`src/rtl/tdc_conv_sequencer.sv`:
```
// tdc_conv_sequencer: sequences one pixel hit through TOA latch, TOT latch, encode and readout handshake
module tdc_conv_sequencer #(
  parameter int LATCH_DLY   = 2,
  parameter int ENC_LAT     = 3,
  parameter int TOT_TIMEOUT = 12
) (
  input  logic       clk,
  input  logic       reset,
  input  logic       enable,
  input  logic       cal_mode,
  input  logic       hit_rise,
  input  logic       hit_fall,
  output logic       toa_latch,
  output logic       tot_latch,
  output logic       enc_start,
  output logic       data_valid,
  input  logic       data_ready,
  output logic       tot_timeout,
  output logic       busy,
  output logic [7:0] hit_lost_cnt
);
  typedef enum logic [2:0] {IDLE, TOA_WAIT, TOT_WAIT, ENCODE, HOLD} state_t;
  localparam logic [7:0] DLY_LOAD = 8'((LATCH_DLY > 1) ? LATCH_DLY - 2 : 0);
  localparam logic [7:0] ENC_LOAD = 8'(ENC_LAT - 1);
  localparam logic [7:0] TO_LIM   = 8'(TOT_TIMEOUT);
  state_t state, state_n;
  logic [7:0] cnt, cnt_n, lost_n;
  logic fall_seen, fall_n, toa_n, tot_n, valid_n, to_n;
  logic early_end;
  assign early_end = cal_mode | fall_seen | hit_fall;
  always_comb begin
    state_n = state;
    cnt_n   = cnt;
    fall_n  = fall_seen;
    toa_n   = 1'b0;
    tot_n   = 1'b0;
    valid_n = data_valid;
    to_n    = tot_timeout;
    lost_n  = (hit_rise && (state != IDLE || !enable) && hit_lost_cnt != 8'hFF) ? hit_lost_cnt + 8'd1 : hit_lost_cnt;
    case (state)
      IDLE: if (hit_rise && enable) begin
        fall_n  = hit_fall;
        toa_n   = (LATCH_DLY == 1);
        state_n = (LATCH_DLY == 1) ? TOT_WAIT : TOA_WAIT;
        cnt_n   = (LATCH_DLY == 1) ? 8'd0 : DLY_LOAD;
      end
      TOA_WAIT: begin
        fall_n  = fall_seen | hit_fall;
        toa_n   = (cnt == 8'd0);
        state_n = (cnt == 8'd0) ? TOT_WAIT : TOA_WAIT;
        cnt_n   = (cnt == 8'd0) ? 8'd0 : cnt - 8'd1;
      end
      TOT_WAIT: if (early_end || cnt == TO_LIM) begin
        tot_n   = 1'b1;
        to_n    = !early_end;
        state_n = ENCODE;
        cnt_n   = ENC_LOAD;
      end else begin
        cnt_n = cnt + 8'd1;
      end
      ENCODE: begin
        valid_n = (cnt == 8'd0);
        state_n = (cnt == 8'd0) ? HOLD : ENCODE;
        cnt_n   = (cnt == 8'd0) ? 8'd0 : cnt - 8'd1;
      end
      HOLD: if (data_valid && data_ready) begin
        valid_n = 1'b0;
        to_n    = 1'b0;
        fall_n  = 1'b0;
        state_n = IDLE;
      end
      default: state_n = IDLE;
    endcase
  end
  always_ff @(posedge clk) begin
    if (reset) begin
      state        <= IDLE;
      cnt          <= 8'd0;
      fall_seen    <= 1'b0;
      toa_latch    <= 1'b0;
      tot_latch    <= 1'b0;
      enc_start    <= 1'b0;
      data_valid   <= 1'b0;
      tot_timeout  <= 1'b0;
      busy         <= 1'b0;
      hit_lost_cnt <= 8'd0;
    end else begin
      state        <= state_n;
      cnt          <= cnt_n;
      fall_seen    <= fall_n;
      toa_latch    <= toa_n;
      tot_latch    <= tot_n;
      enc_start    <= tot_n;
      data_valid   <= valid_n;
      tot_timeout  <= to_n;
      busy         <= (state_n != IDLE);
      hit_lost_cnt <= lost_n;
    end
  end
endmodule

```
`config.mk`:
```
export PLATFORM = ihp-sg13g2
export DESIGN_NAME = tdc_conv_sequencer
export DESIGN_NICKNAME = d
export VERILOG_FILES = /design/src/rtl/tdc_conv_sequencer.sv
export SDC_FILE = /design/constraint.sdc
export NUM_CORES = 1
export LEC_CHECK = 0
export ABC_AREA = 1
export ABC_CLOCK_PERIOD_IN_PS = 1600
export BUFFER_PORTS_ARGS = -buffer_cell sg13g2_buf_2
export CAP_MARGIN = 40
export CORE_MARGIN = 17
export CORE_UTILIZATION = 45
export CTS_BUF_LIST = sg13g2_buf_8
export DETAILED_ROUTE_END_ITERATION = 6
export PLACE_DENSITY = 0.65
export SLEW_MARGIN = 20
export SYNTH_ARGS = -nofsm -noshare
export SYNTH_HDL_FRONTEND = slang
export SYNTH_SLANG_ARGS = --single-unit
```
`constraint.sdc`:
```
create_clock -name clk -period 1.6 [get_ports clk]
set_input_delay 0.16 -clock clk [delete_from_list [all_inputs] [get_ports clk]]
set_output_delay 0.16 -clock clk [all_outputs]
set_load 0.005 [all_outputs]
```
# Word-level counts from Yosys, hierarchy flattened
# Index checks and enable logic that the tools add are counted.
[op_classes]
addsub = 3
n_mul = 0
div_mod_pow = 0
n_lt_le_gt_ge = 0
eq_ne = 9
n_shift = 0
muxes = 17
n_bitwise = 5
n_reduce_logical = 23
[op_table]
columns = ["op", "count"]
rows = [
  ["$mux W8", 3],
  ["$pmux W8 S3", 1],
  ["$add A8 B1 Y8 const B", 2],
  ["$pmux W3 S5", 1],
  ["$mux W3", 4],
  ["$reduce_bool A3 Y1", 4],
  ["$eq A8 B4 Y1 const B", 1],
  ["$logic_not A8 Y1", 1],
  ["$ne A8 B8 Y1 const B", 1],
  ["$sub A8 B1 Y8 const B", 1],
  ["$eq A3 B2 Y1 const B", 2],
  ["$ne A2 B2 Y1 const B", 3],
  ["$reduce_and A3 Y1", 2],
  ["$reduce_or A2 Y1", 3],
  ["$logic_and A1 B1 Y1", 4],
  ["$mux W1", 4],
  ["$pmux W1 S2", 2],
  ["$reduce_and A2 Y1", 2],
  ["$reduce_bool A2 Y1", 2],
  ["$eq A3 B1 Y1 const B", 1],
  ["$eq A3 B3 Y1 const B", 1],
  ["$logic_not A3 Y1", 1],
  ["$or A1 B1 Y1", 3],
  ["$pmux W1 S3", 1],
  ["other kinds (4)", 7],
]
[totals]
register_bits = 25
latchBits = 0
ramBits = 0
mem_bits_ro = 0
inputBits = 7
elab_cells = 66
mem_count = 0

# Depth between registers and ports, before layout
# Gate-level depths: netlist (run 1).
[logic_depth]
word_depth = 6
mapped_depth = 11
ltp_nobuf = 11

# Least setup slack after synthesis (run 1)
# No wires, ideal clock.
[synth_timing]
path_type = "register to register"
start = "register cnt[5]"
end = "register tot_timeout"
setup_time_ns = 0.119
arrival_time_ns = 0.806
required_time_ns = 1.481
setup_slack_ns = 0.676
stages_incl_launch_ff = 11
n_path_buf = 0
cell_sequence = "dfrbpq_1 -> nor2_1 -> nand2_1 -> nor2_2 -> nor2b_1 -> nor2b_1 -> inv_1 -> nand2_1 -> nand2_1 -> o21ai_1 -> nor2_1"
[synth_via]
elab_chain_cells = 4
[synth_lines]
columns = ["item", "line_no", "source"]
rows = [
  ["from (decl)", "27", "logic [7:0] cnt, cnt_n, lost_n;"],
  ["from (signal assigned)", "89", "cnt <= cnt_n;"],
  ["$eq A8 B4 Y1", "53", "TOT_WAIT: if (early_end || cnt == TO_LIM) begin"],
  ["$logic_or A1 B1 Y1", "53", ""],
  ["$ne A2 B2 Y1 (no source line)", "-", ""],
  ["$reduce_and A3 Y1 (no source line)", "-", ""],
  ["to (signal assigned)", "95", "tot_timeout <= to_n;"],
  ["to (decl)", "18", "output logic tot_timeout,"],
]
# Every way passes these cells.
# A chain may end at the register's enable or synchronous reset.

# Final worst setup path (run 1)
[layout_timing]
start = "register cnt[0]"
end = "register busy"
[layout_via]
elab_chain_cells = 5
[layout_lines]
columns = ["item", "line_no", "source"]
rows = [
  ["$eq A8 B4 Y1", "53", ""],
  ["$logic_or A1 B1 Y1", "53", ""],
  ["$mux W3", "53", ""],
  ["$pmux W3 S5 (*)", "40", "case (state)"],
  ["$reduce_bool A3 Y1 (*)", "96", "busy <= (state_n != IDLE);"],
  ["to (signal assigned)", "96", ""],
  ["to (decl)", "19", "output logic busy,"],
]
# Every way passes the cells marked *; elsewhere a longest branch is shown, timed or not.

==> results of run 1 <==
[flip-flops by register name, indices dropped and copies added, names as in the netlist]
name,flops
data_valid,1
cnt,8
hit_lost_cnt,8
busy,1
toa_latch,1
state,3
tot_timeout,1
enc_start,1
fall_seen,1
[metal layers]
metal,part of all wire (%),vias to the layer above,track usage [%],routed length (um)
Metal5,0,-,0,0
Metal2,60,547,14.3,2730
Metal1,-,772,-,-
Metal3,39,8,7.65,1790
Metal4,0.33,0,0,15
[kinds of logic (layout without fill, tap and decap cells)]
logic type      Yosys count  in the layout
simple gates            109            109
compound gates           36             36
xor+xnor                  6              6
other cells               1             25
buf+inv                  38             67
flops                    25             25
[cell type report]
class                           instances  share of cell area, %
Clock buffer                            5                   3.58
Timing Repair Buffer                   25                   6.61
Sequential cell                        25                   37.2
Multi-Input combinational cell        151                   40.7
Tie cell                               25                   5.51
Clock inverter                          3                  0.496
Inverter                               34                   5.95
[worst max-delay path, cell delays in order (launching register included)]
cell and delay [ns]:
dfrbpq_1 0.21, nor2_2 0.12, nand4_1 0.24, nor2_2 0.16, nand2_1 0.12, nand3_1 0.07
nand2_1 0.07, nand3_1 0.04
[worst paths after layout]
path | startpoint | to | slack, ns | cells past startpoint
min reg2reg | hit_lost_cnt[4]$_SDFFE_PP0P_ | hit_lost_cnt[4]$_SDFFE_PP0P_ | 0.29 | 2
max reg2reg | cnt[0]$_SDFFE_PP0P_ | busy$_SDFF_PP0_ | 0.44 | 7
min | reset | tot_timeout$_SDFFE_PP0P_ | 0.20 | 2
max | cnt[0]$_SDFFE_PP0P_ | busy$_SDFF_PP0_ | 0.44 | 7
[through the flow]
stage / std cells / hold WS [ns] / total power, mW / cell area, um2 / setup WS, ns
global route: 268 / 0.208 / 1.90 / 3290 / 0.289
CTS: 268 / 0.197 / 1.81 / 3290 / 0.453
finish: 268 / 0.197 / 1.79 / 3290 / 0.443
global placement: 260 / 0.288 / 1.40 / 3160 / 0.487
detailed placement: 260 / 0.287 / 1.40 / 3160 / 0.465
floorplan: 239 / 0.213 / 1.31 / 2990 / 0.676
[power breakdown]
part / switching [mW] / total (mW) / internal, mW
Sequential: 0.0504 / 1.00 / 0.953
Combinational: 0.246 / 0.391 / 0.145
Clock: 0.162 / 0.399 / 0.237
[cell usage in the layout, fill, tap and decap left out, types with 11 or more instances in the layout]
| master | synthesis | final |
|---|---|---|
| a21oi_1 | 18 | 18 |
| nand2_1 | 37 | 37 |
| dfrbpq_1 | 25 | 25 |
| tiehi | 1 | 25 |
| nand3_1 | 13 | 13 |
| o21ai_1 | 16 | 16 |
| nor2_2 | 11 | 11 |
| inv_1 | 30 | 33 |
| nor2_1 | 29 | 29 |
| buf_2 | 1 | 20 |
==> metrics, run 1 <==
Die ar.=roughly 13000 um2; sum of negative setup slack=0 ns; I/O pin total=21; Total GRT Usage=roughly 5.3%; share of the synthesized area in the top cell type=a little over two fifths; post_cts resized=0; max-fanout violation count=0; # fillers=368; multiplexer share of the synthesized area=0%; post-synthesis sequential element count=25; core area=about 6000 um2; detailed-route via count=around 1300; gr ovfl total=0; Initial Util=around 47%; vias in the first global route=1365; Tap Count=0; postcts setup bufs=0; largest net degree at the start of global routing=8; slew margin rel.=between 90% and 100%; Tcrit/Tclk final=a little over 70%; WL per Instance=16.9 um; Rows=20; I/O Buffers=20; Least-Margin Pin Slew=approximately 0.24 ns; Syn. warnings=1; Worst Setup End Kind=register; drt drc=0; GPL Wtd Cong=between 0.4 and 0.5; maximum clock rate=about 0.86 GHz; H-Tree Depth=2; max-cap violations=0; initial antenna violation count=0; DR pass1 iterations=4; die height=113 um; post-synthesis compound-gate area fraction=a little under an eighth; # diodes=0; vias per cell=around 5; area occupied by multi-input gates=around 1300 um2; Max FO, Critical Path=5; synthesized area=2820 um2; P per Cell Area=between 500 and 600 nW/um2; Worst VDD drop=about 3.3 mV; Max Slew Vio Count=0; clk buf depth=2; ratio of cells with drive above 1 in the final layout=17.5%; top cells by count, synth=37 x nand2_1, 30 x inv_1, 29 x nor2_1; Tmin final=between 1 and 1.5 ns; worst path arrival time=1.18 ns; CP startpoint kind=register; critical path required time=~1.6 ns; P_leak=173 nW; insertion delay to the later sink of the worst-skew pair=0.14 ns; Cells after Synth=about 220; simple-gate area share of the yosys netlist=32.7%; main combinational cell family by area after synthesis=simple AND/OR/NAND/NOR gates; post-synth cell types=26; register clock-pin slew on the reported worst setup and hold paths=about 0.030 ns; Area Overhead vs Synth=17.0%; root buf cell=buf_8; CTS buffer count=5; CTS Hold Bufs=0; ys flop type=dfrbpq_1; register area=around 1200 um2; # nets final=roughly 270; status=completed; Hold/Removal Path Class=in2reg; sequential area share after synthesis=a little over two fifths; CP Class=reg2reg; Setup violations, final=0; largest cells by area after synthesis=dfrbpq_1 43%, nand2_1 9.5%, nor2_1 7.5%, a21oi_1 5.8%, inv_1 5.8%; Sink Count=25; Layout Skew=approximately 0.0042 ns; DRT iter0 DRCs=37; RSZ-0062 raised after global routing=no; CTS tree=done; XOR/XNOR Fraction of Synth Area=under 10%; Post-Route WL=approximately 4500 um; cell taking the most area after synthesis=dfrbpq_1; Final Hold Fails=0; die width=approximately 110 um; synthesized area per cell=roughly 13 um2; first-pass GRT wire length=7730 um; Finished Core Util=55.4%; HPWL after DPL=3660 um; most numerous cell in the Yosys netlist=nand2_1; Antenna Nets Post-Route=0
No activity file was read; power rests on OpenSTA's default activity.
==> run 2: changes to the inputs <==
--- a/config.mk
+++ b/config.mk
@@ -5,15 +5,15 @@
 export SDC_FILE = /design/constraint.sdc
 export NUM_CORES = 1
 export LEC_CHECK = 0
-export ABC_AREA = 1
-export ABC_CLOCK_PERIOD_IN_PS = 1600
+export ABC_AREA = 0
+export ABC_CLOCK_PERIOD_IN_PS = 980
 export BUFFER_PORTS_ARGS = -buffer_cell sg13g2_buf_2
 export CAP_MARGIN = 40
 export CORE_MARGIN = 17
 export CORE_UTILIZATION = 45
 export CTS_BUF_LIST = sg13g2_buf_8
 export DETAILED_ROUTE_END_ITERATION = 6
-export PLACE_DENSITY = 0.65
+export PLACE_DENSITY = 0.68
 export SLEW_MARGIN = 20
 export SYNTH_ARGS = -nofsm -noshare
 export SYNTH_HDL_FRONTEND = slang
==> constraint.sdc (replaced) <==
create_clock -name clk -period 0.98 [get_ports clk]
set_input_delay 0.098 -clock clk [delete_from_list [all_inputs] [get_ports clk]]
set_output_delay 0.098 -clock clk [all_outputs]
set_load 0.005 [all_outputs]
==> run 2 against run 1 <==
Against the previous run:
- the run now ends with setup timing unresolved
- synthesized cell count is 13% lower
- routed wire length is 27% higher
- clock-buffer cell count stayed put
- area after synthesis is 4.1% higher
- critical path depth is 2 lower
- setup slack worse by 0.54 ns
- cell area is 18% higher
- utilization is 8.6 points higher
- maximum frequency is 7.7% higher
- via count is 25% higher
- flip-flop and latch count stayed put
- register-to-register slack worse by 0.54 ns
- critical endpoint is now state[2]$_SDFF_PP0_
==> metrics, run 2 <==
post-synthesis sequential element count=25 (unchanged); most frequent cells in the layout=68 x buf_1, 31 x buf_2, 25 x tiehi; ys flop type=dfrbpq_1; Worst VDD drop=9.83 mV (+200%); vias per cell=5.42 (+9.4%); max-fanout violation count=0 (unchanged); Rows=20 (unchanged); register clock-pin slew on the reported worst setup and hold paths=0.03 ns (about the same); synthesized area per cell=15.6 um2 (+19%); initial antenna violation count=0 (unchanged); synthesized area=2930 um2 (+4.1%); ratio of cells with drive above 1 in the final layout=22.2% (+4.7 points); sequential area share after synthesis=41.8% (-1.7 points); drt drc=0 (unchanged); Layout Skew=0.00445 ns (+0.000234 ns); Tap Count=0 (unchanged); Metal3 WL post-DR=2330 um (+31%); post-synth cell types=33 (+27%); core area=6060 um2 (+1.8%); vias in the first global route=1654 (+21%); die width=115 um (+1.4%); Final Hold Fails=0 (unchanged); Syn. warnings=1 (unchanged); Cells after Synth=188 (-13%); Post-Place Cells=284 (+9.2%); largest cells by area after synthesis=dfrbpq_1 42%, a21oi_1 7.1%, o21ai_1 5.0%, buf_8 4.0%, nand3_1 3.7%; Setup violations, final=15 (+15); RSZ-0062 raised after global routing=yes; post-route setup slack=-0.0947 ns (-0.538 ns); Routed Metal4 length=222 um (+1400%); CTS buffer count=5 (unchanged); detailed-route via count=1657 (+25%); root buf cell=buf_8; status=finished, violations left; share of the synthesized area in the top cell type=41.8% (-1.7 points); Least-Margin Pin Slew=0.216 ns (-0.0277 ns); Max Slew Vio Count=0 (unchanged); Max FO, Critical Path=4 (-1); H-Tree Depth=2 (unchanged); top cells by count, synth=25 x dfrbpq_1, 23 x a21oi_1, 16 x o21ai_1; wl on Metal2=3190 um (+17%); I/O pin total=21 (unchanged); Hold/Removal Path Class=in2reg; insertion delay to the later sink of the worst-skew pair=0.14 ns (about the same); Die ar.=13200 um2 (+2.8%); DR pass1 iterations=4 (unchanged); CTS tree=done; slew margin rel.=91.4% (+1.1 points); overall power=2.68 mW (+49%); Worst Setup End Kind=register; DRT iter0 DRCs=87 (+140%); HPWL after DPL=4420 um (+21%); Initial Util=48.4% (+1.0 points); most common cell after layout, fill and taps aside=buf_1; # diodes=0 (unchanged); top flop regs=cnt (8), hit_lost_cnt (8), state (3); first-pass GRT wire length=9170 um (+19%); highest layer used for signal routing=Metal4; # fillers=332 (-9.8%); Sink Count=25 (unchanged); GPL Wtd Cong=0.489 (+7.4%); clk buf depth=2 (unchanged); max-cap violations=0 (unchanged); Tmin final=1.07 ns (-0.0824 ns); worst path arrival time=1.09 ns (-0.09 ns); final cell count without fillers=306 (+14%); Total GRT Usage=6.10% (+0.81 points); # nets final=312 (+14%); P_leak=152 nW (-12%); gr ovfl total=0 (unchanged); Antenna Nets Post-Route=0 (unchanged); largest net degree at the start of global routing=9 (+1); I/O Buffers=20 (unchanged); die height=115 um (+1.4%); Tcrit/Tclk final=110% (+37 points); cell taking the most area after synthesis=dfrbpq_1; maximum clock rate=0.930 GHz (+7.7%); failing checks=setup timing; WL per Instance=18.8 um (+11%); Finished Core Util=64.0% (+8.6 points); CP startpoint kind=register; P per Cell Area=690 nW/um2 (+27%); critical path required time=0.99 ns (-0.63 ns); Area Overhead vs Synth=32.3%; CP Class=reg2reg; CTS Hold Bufs=0 (unchanged); Post-Route WL=5750 um (+27%); most numerous cell in the Yosys netlist=dfrbpq_1
[run 2: cell count changes in the layout (fill, tap and decap cells not counted), moves of 6 or more]
cell,before,now
nor2_1,29,12
inv_1,33,9
dfrbpq_2,0,10
nand2_1,37,12
nand4_1,2,8
nor2_2,11,3
buf_2,20,31
buf_1,5,68
dfrbpq_1,25,15
and4_1,0,6
[run 2: worst paths after layout]
check,start,end,slack (ns),cells past startpoint
hold reg to reg,tot_timeout$_SDFFE_PP0P_,tot_timeout$_SDFFE_PP0P_,0.33,2
setup / recovery,cnt[6]$_SDFFE_PP0P_,state[2]$_SDFF_PP0_,-0.09,5
setup reg to reg,cnt[6]$_SDFFE_PP0P_,state[2]$_SDFF_PP0_,-0.09,5
hold / removal,reset,cnt[7]$_SDFFE_PP0P_,0.24,4
[run 2: logic make-up (layout without fill, tap and decap cells)]
kind of cell / count (synthesis) / after routing / synth area share (%)
buffers and inverters: 19 / 113 / 8.92
AO/OA/AOI/OAI: 48 / 48 / 15.8
AND/OR/NAND/NOR: 88 / 88 / 29.6
XOR/XNOR: 6 / 6 / 2.97
other: 1 / 25 / 0.248
multiplexers: 1 / 1 / 0.681
flip-flops: 25 / 25 / 41.8
[run 2: cell type report]
type	count	area, um2	share of cell area, %
multi-input cells	143	1510	39.0
repair buffers	99	775	20.0
tie cells	25	181	4.68
inverters	6	32.7	0.843
flip-flops and latches	25	1240	32.1
clock buffers	5	118	3.04
clock inverters	3	16.3	0.421
[run 2: power breakdown]
| part | switching, mW | total, mW | internal [mW] |
|---|---|---|---|
| logic | 0.303 | 0.537 | 0.234 |
| clock network | 0.255 | 0.641 | 0.386 |
| registers | 0.0300 | 1.50 | 1.47 |
| total | 0.588 | 2.68 | 2.09 |
[run 2: repair_timing]
item                                    4_1_cts  5_1_grt
hold endpoints to repair                      0        0
pin swaps                                    19       16
setup buffers                                 6        8
endpoints found under the setup margin       15       22
resized for setup                            11       18
[run 2: layer usage]
layer   track usage, %  vias up
Metal5               0        -
Metal2            16.0      710
Metal4               0        0
Metal3            9.23       33
Metal1               -      914
[run 2: critical path, cell delays in order (launching register included)]
cell and delay (ns):
dfrbpq_2 0.19, or3_2 0.19, nor4_2 0.23, buf_2 0.14, nand3_1 0.10, a21oi_1 0.08
[run 2: per-stage QoR]
| step | setup TNS (ns) | cell area [um2] | setup WS (ns) | hold slack (ns) |
|---|---|---|---|---|
| final | -0.738 | 3880 | -0.0947 | 0.238 |
| after floorplan | -0.246 | 3120 | -0.0908 | 0.212 |
| after detailed placement | -0.534 | 3550 | -0.0791 | 0.322 |
| after CTS | -0.509 | 3760 | -0.0636 | 0.234 |
| after global routing | -2.15 | 3880 | -0.179 | 0.254 |
| after global placement | -0.393 | 3550 | -0.0666 | 0.317 |
==> run 3: changes to the inputs <==
--- a/config.mk
+++ b/config.mk
@@ -9,11 +9,12 @@
 export ABC_CLOCK_PERIOD_IN_PS = 980
 export BUFFER_PORTS_ARGS = -buffer_cell sg13g2_buf_2
 export CAP_MARGIN = 40
+export CORE_ASPECT_RATIO = 1.25
 export CORE_MARGIN = 17
-export CORE_UTILIZATION = 45
+export CORE_UTILIZATION = 54
 export CTS_BUF_LIST = sg13g2_buf_8
 export DETAILED_ROUTE_END_ITERATION = 6
-export PLACE_DENSITY = 0.68
+export PLACE_DENSITY = 0.79
 export SLEW_MARGIN = 20
 export SYNTH_ARGS = -nofsm -noshare
 export SYNTH_HDL_FRONTEND = slang
==> run 3 against run 2 <==
Against the previous run:
- the flow still finishes with violations (setup timing)
- largest cell class unchanged
- sequential power about the same
- clock power shrank 0.9%
- setup slack got worse by 0.020 ns
- critical path type unchanged
- register-to-register slack lost 0.02 ns
- cell area about the same
- highest routed layer unchanged
- combinational power up 11%
- worst hold slack lost 0.13 ns
- global-route usage rose by 1.0 points
- via count is 1.8% higher
- cell count fell by 1.3%
- clock skew decreased by 0.0027 ns
- first-iteration DRC count increased by 48%
==> metrics, run 3 (synthesis gave the netlist of run 2 again) <==
status=finished, violations left; failing checks=setup timing; cell depth of the worst setup path=5 (unchanged); insertion delay to the later sink of the worst-skew pair=0.14 ns (about the same); Antenna Nets Post-Route=0 (unchanged); Die ar.=11600 um2 (-12%); vias per cell=5.59 (+3.2%); top flop regs=cnt (8), hit_lost_cnt (8), state (3); final cell count without fillers=302 (-1.3%); crit path max-delay cell type=mux2_2; root buf cell=buf_8; worst path buffer plus inverter count=0 (-1); max-fanout violation count=0 (unchanged); Rows=21 (+5.0%); Total GRT Usage=7.10% (+1.0 points); Layout Skew=0.00179 ns (-0.00266 ns); # diodes=0 (unchanged); Largest stage delay, worst path=0.22 ns (about the same); Post-Place Cells=281 (-1.1%); Least-Margin Pin Slew=0.188 ns (-0.0280 ns); Setup violations, final=14 (-1); Worst VDD drop=5.54 mV (-44%); Area Overhead vs Synth=32.1% (about the same); initial antenna violation count=0 (unchanged); CP delay by family, top=simple AND/OR/NAND/NOR gates; I/O pin total=21 (unchanged); first-pass GRT wire length=9250 um (+0.87%); critical path, cell by cell=nor4_2, nor2b_2, mux2_2, a22oi_1, a21oi_1; DR pass1 iterations=4 (unchanged); most frequent cells in the layout=65 x buf_1, 28 x buf_2, 25 x tiehi; DRT iter0 DRCs=129 (+48%); detailed-route via count=1687 (+1.8%); Max Slew Vio Count=0 (unchanged); WHS Path Cells=2 (-2); Hold WS=0.110 ns (-0.128 ns); most common cell after layout, fill and taps aside=buf_1; gr ovfl total=0 (unchanged); # nets final=308 (-1.3%); Reg2Reg Depth=5 (unchanged); H-Tree Depth=2 (unchanged); WL per Instance=18.9 um (+0.43%); Final Hold Fails=0 (unchanged); worst path arrival time=1.12 ns (+0.03 ns); CTS tree=done; Initial Util=56.5% (+8.2 points); register area=1240 um2 (-0.29%); maximum clock rate=0.913 GHz (-1.9%); CP startpoint kind=register; core area=5180 um2 (-14%); die width=99.9 um (-13%); CP Class=reg2reg; clk buf depth=2 (unchanged); Post-Route WL=5700 um (-0.89%); slew margin rel.=92.5% (+1.1 points); GPL Wtd Cong=0.476 (-2.6%); critical path required time=1.00 ns (about the same); CTS buffer count=5 (unchanged); Tmin final=1.10 ns (+0.0204 ns); # fillers=264 (-20%); HPWL after DPL=4280 um (-3.1%); Worst Setup End Kind=register; die height=116 um (+1.5%); P_leak=101 nW (-34%); largest net degree at the start of global routing=9 (unchanged); Tap Count=0 (unchanged); Hold/Removal Path Class=in2reg; post-route setup slack=-0.115 ns (-0.0204 ns); drt drc=0 (unchanged); Sink Count=25 (unchanged); vias in the first global route=1555 (-6.0%); ratio of cells with drive above 1 in the final layout=21.2% (-1.0 points); max-cap violations=0 (unchanged); Max FO, Critical Path=6 (+2); register clock-pin slew on the reported worst setup and hold paths=0.03 ns (about the same); P per Cell Area=704 nW/um2 (+1.9%); Tcrit/Tclk final=112% (+2.1 points); area occupied by multi-input gates=1510 um2 (+0.12%); RSZ-0062 raised after global routing=yes; I/O Buffers=20 (unchanged)
run 3: path summary, 6_finish.rpt:
path	start	end	slack, ns
setup / recovery	cnt[1]$_SDFFE_PP0P_	cnt[5]$_SDFFE_PP0P_	-0.12
hold reg to reg	tot_timeout$_SDFFE_PP0P_	tot_timeout$_SDFFE_PP0P_	0.33
hold / removal	reset	hit_lost_cnt[5]$_SDFFE_PP0P_	0.11
setup reg to reg	cnt[1]$_SDFFE_PP0P_	cnt[5]$_SDFFE_PP0P_	-0.12
run 3: per-layer routing:
metal   wire length, um  vias up  global-route usage, %
Metal1                -      903                      -
Metal2             3260      721                   19.5
Metal3             2120       63                   9.62
Metal4              317        0                  0.201
Metal5                0        -                      0
run 3: layout make-up:
type / count / share of cell area (%)
repair buffers: 95 / 20.0
multi-input cells: 143 / 39.0
flip-flops and latches: 25 / 32.0
tie cells: 25 / 4.69
clock buffers: 5 / 3.05
inverters: 6 / 0.843
clock inverters: 3 / 0.422
run 3: what timing repair did:
item | CTS | global route
endpoints found under the setup margin | 15 | 22
gates resized for setup | 10 | 14
pin swaps | 13 | 17
gates cloned | 0 | 0
setup buffers | 7 | 7
hold buffers | 0 | 0
run 3: worst register-to-register path, stage delays in order, from the launching register on:
cell and delay [ns]:
dfrbpq_2 0.20, nor4_2 0.16, nor2b_2 0.21, mux2_2 0.22, a22oi_1 0.11, a21oi_1 0.08
run 3: through the flow:
step                      total power [mW]  utilization (%)  cell area, um2  TNS (ns)  setup slack, ns
after floorplan                       1.85                -            3120    -0.246          -0.0908
after global placement                2.00             68.6            3550    -0.319          -0.0743
after detailed placement              2.01             68.6            3550    -0.668          -0.0784
after CTS                             2.69             72.9            3780    -0.520          -0.0649
after global routing                  2.84             74.7            3870     -1.86           -0.181
final                                 2.72             74.7            3870    -0.704           -0.115
run 3: power breakdown:
group	total (mW)	switching (mW)	internal, mW
clock network	0.635	0.250	0.386
registers	1.49	0.0279	1.47
logic	0.594	0.324	0.270
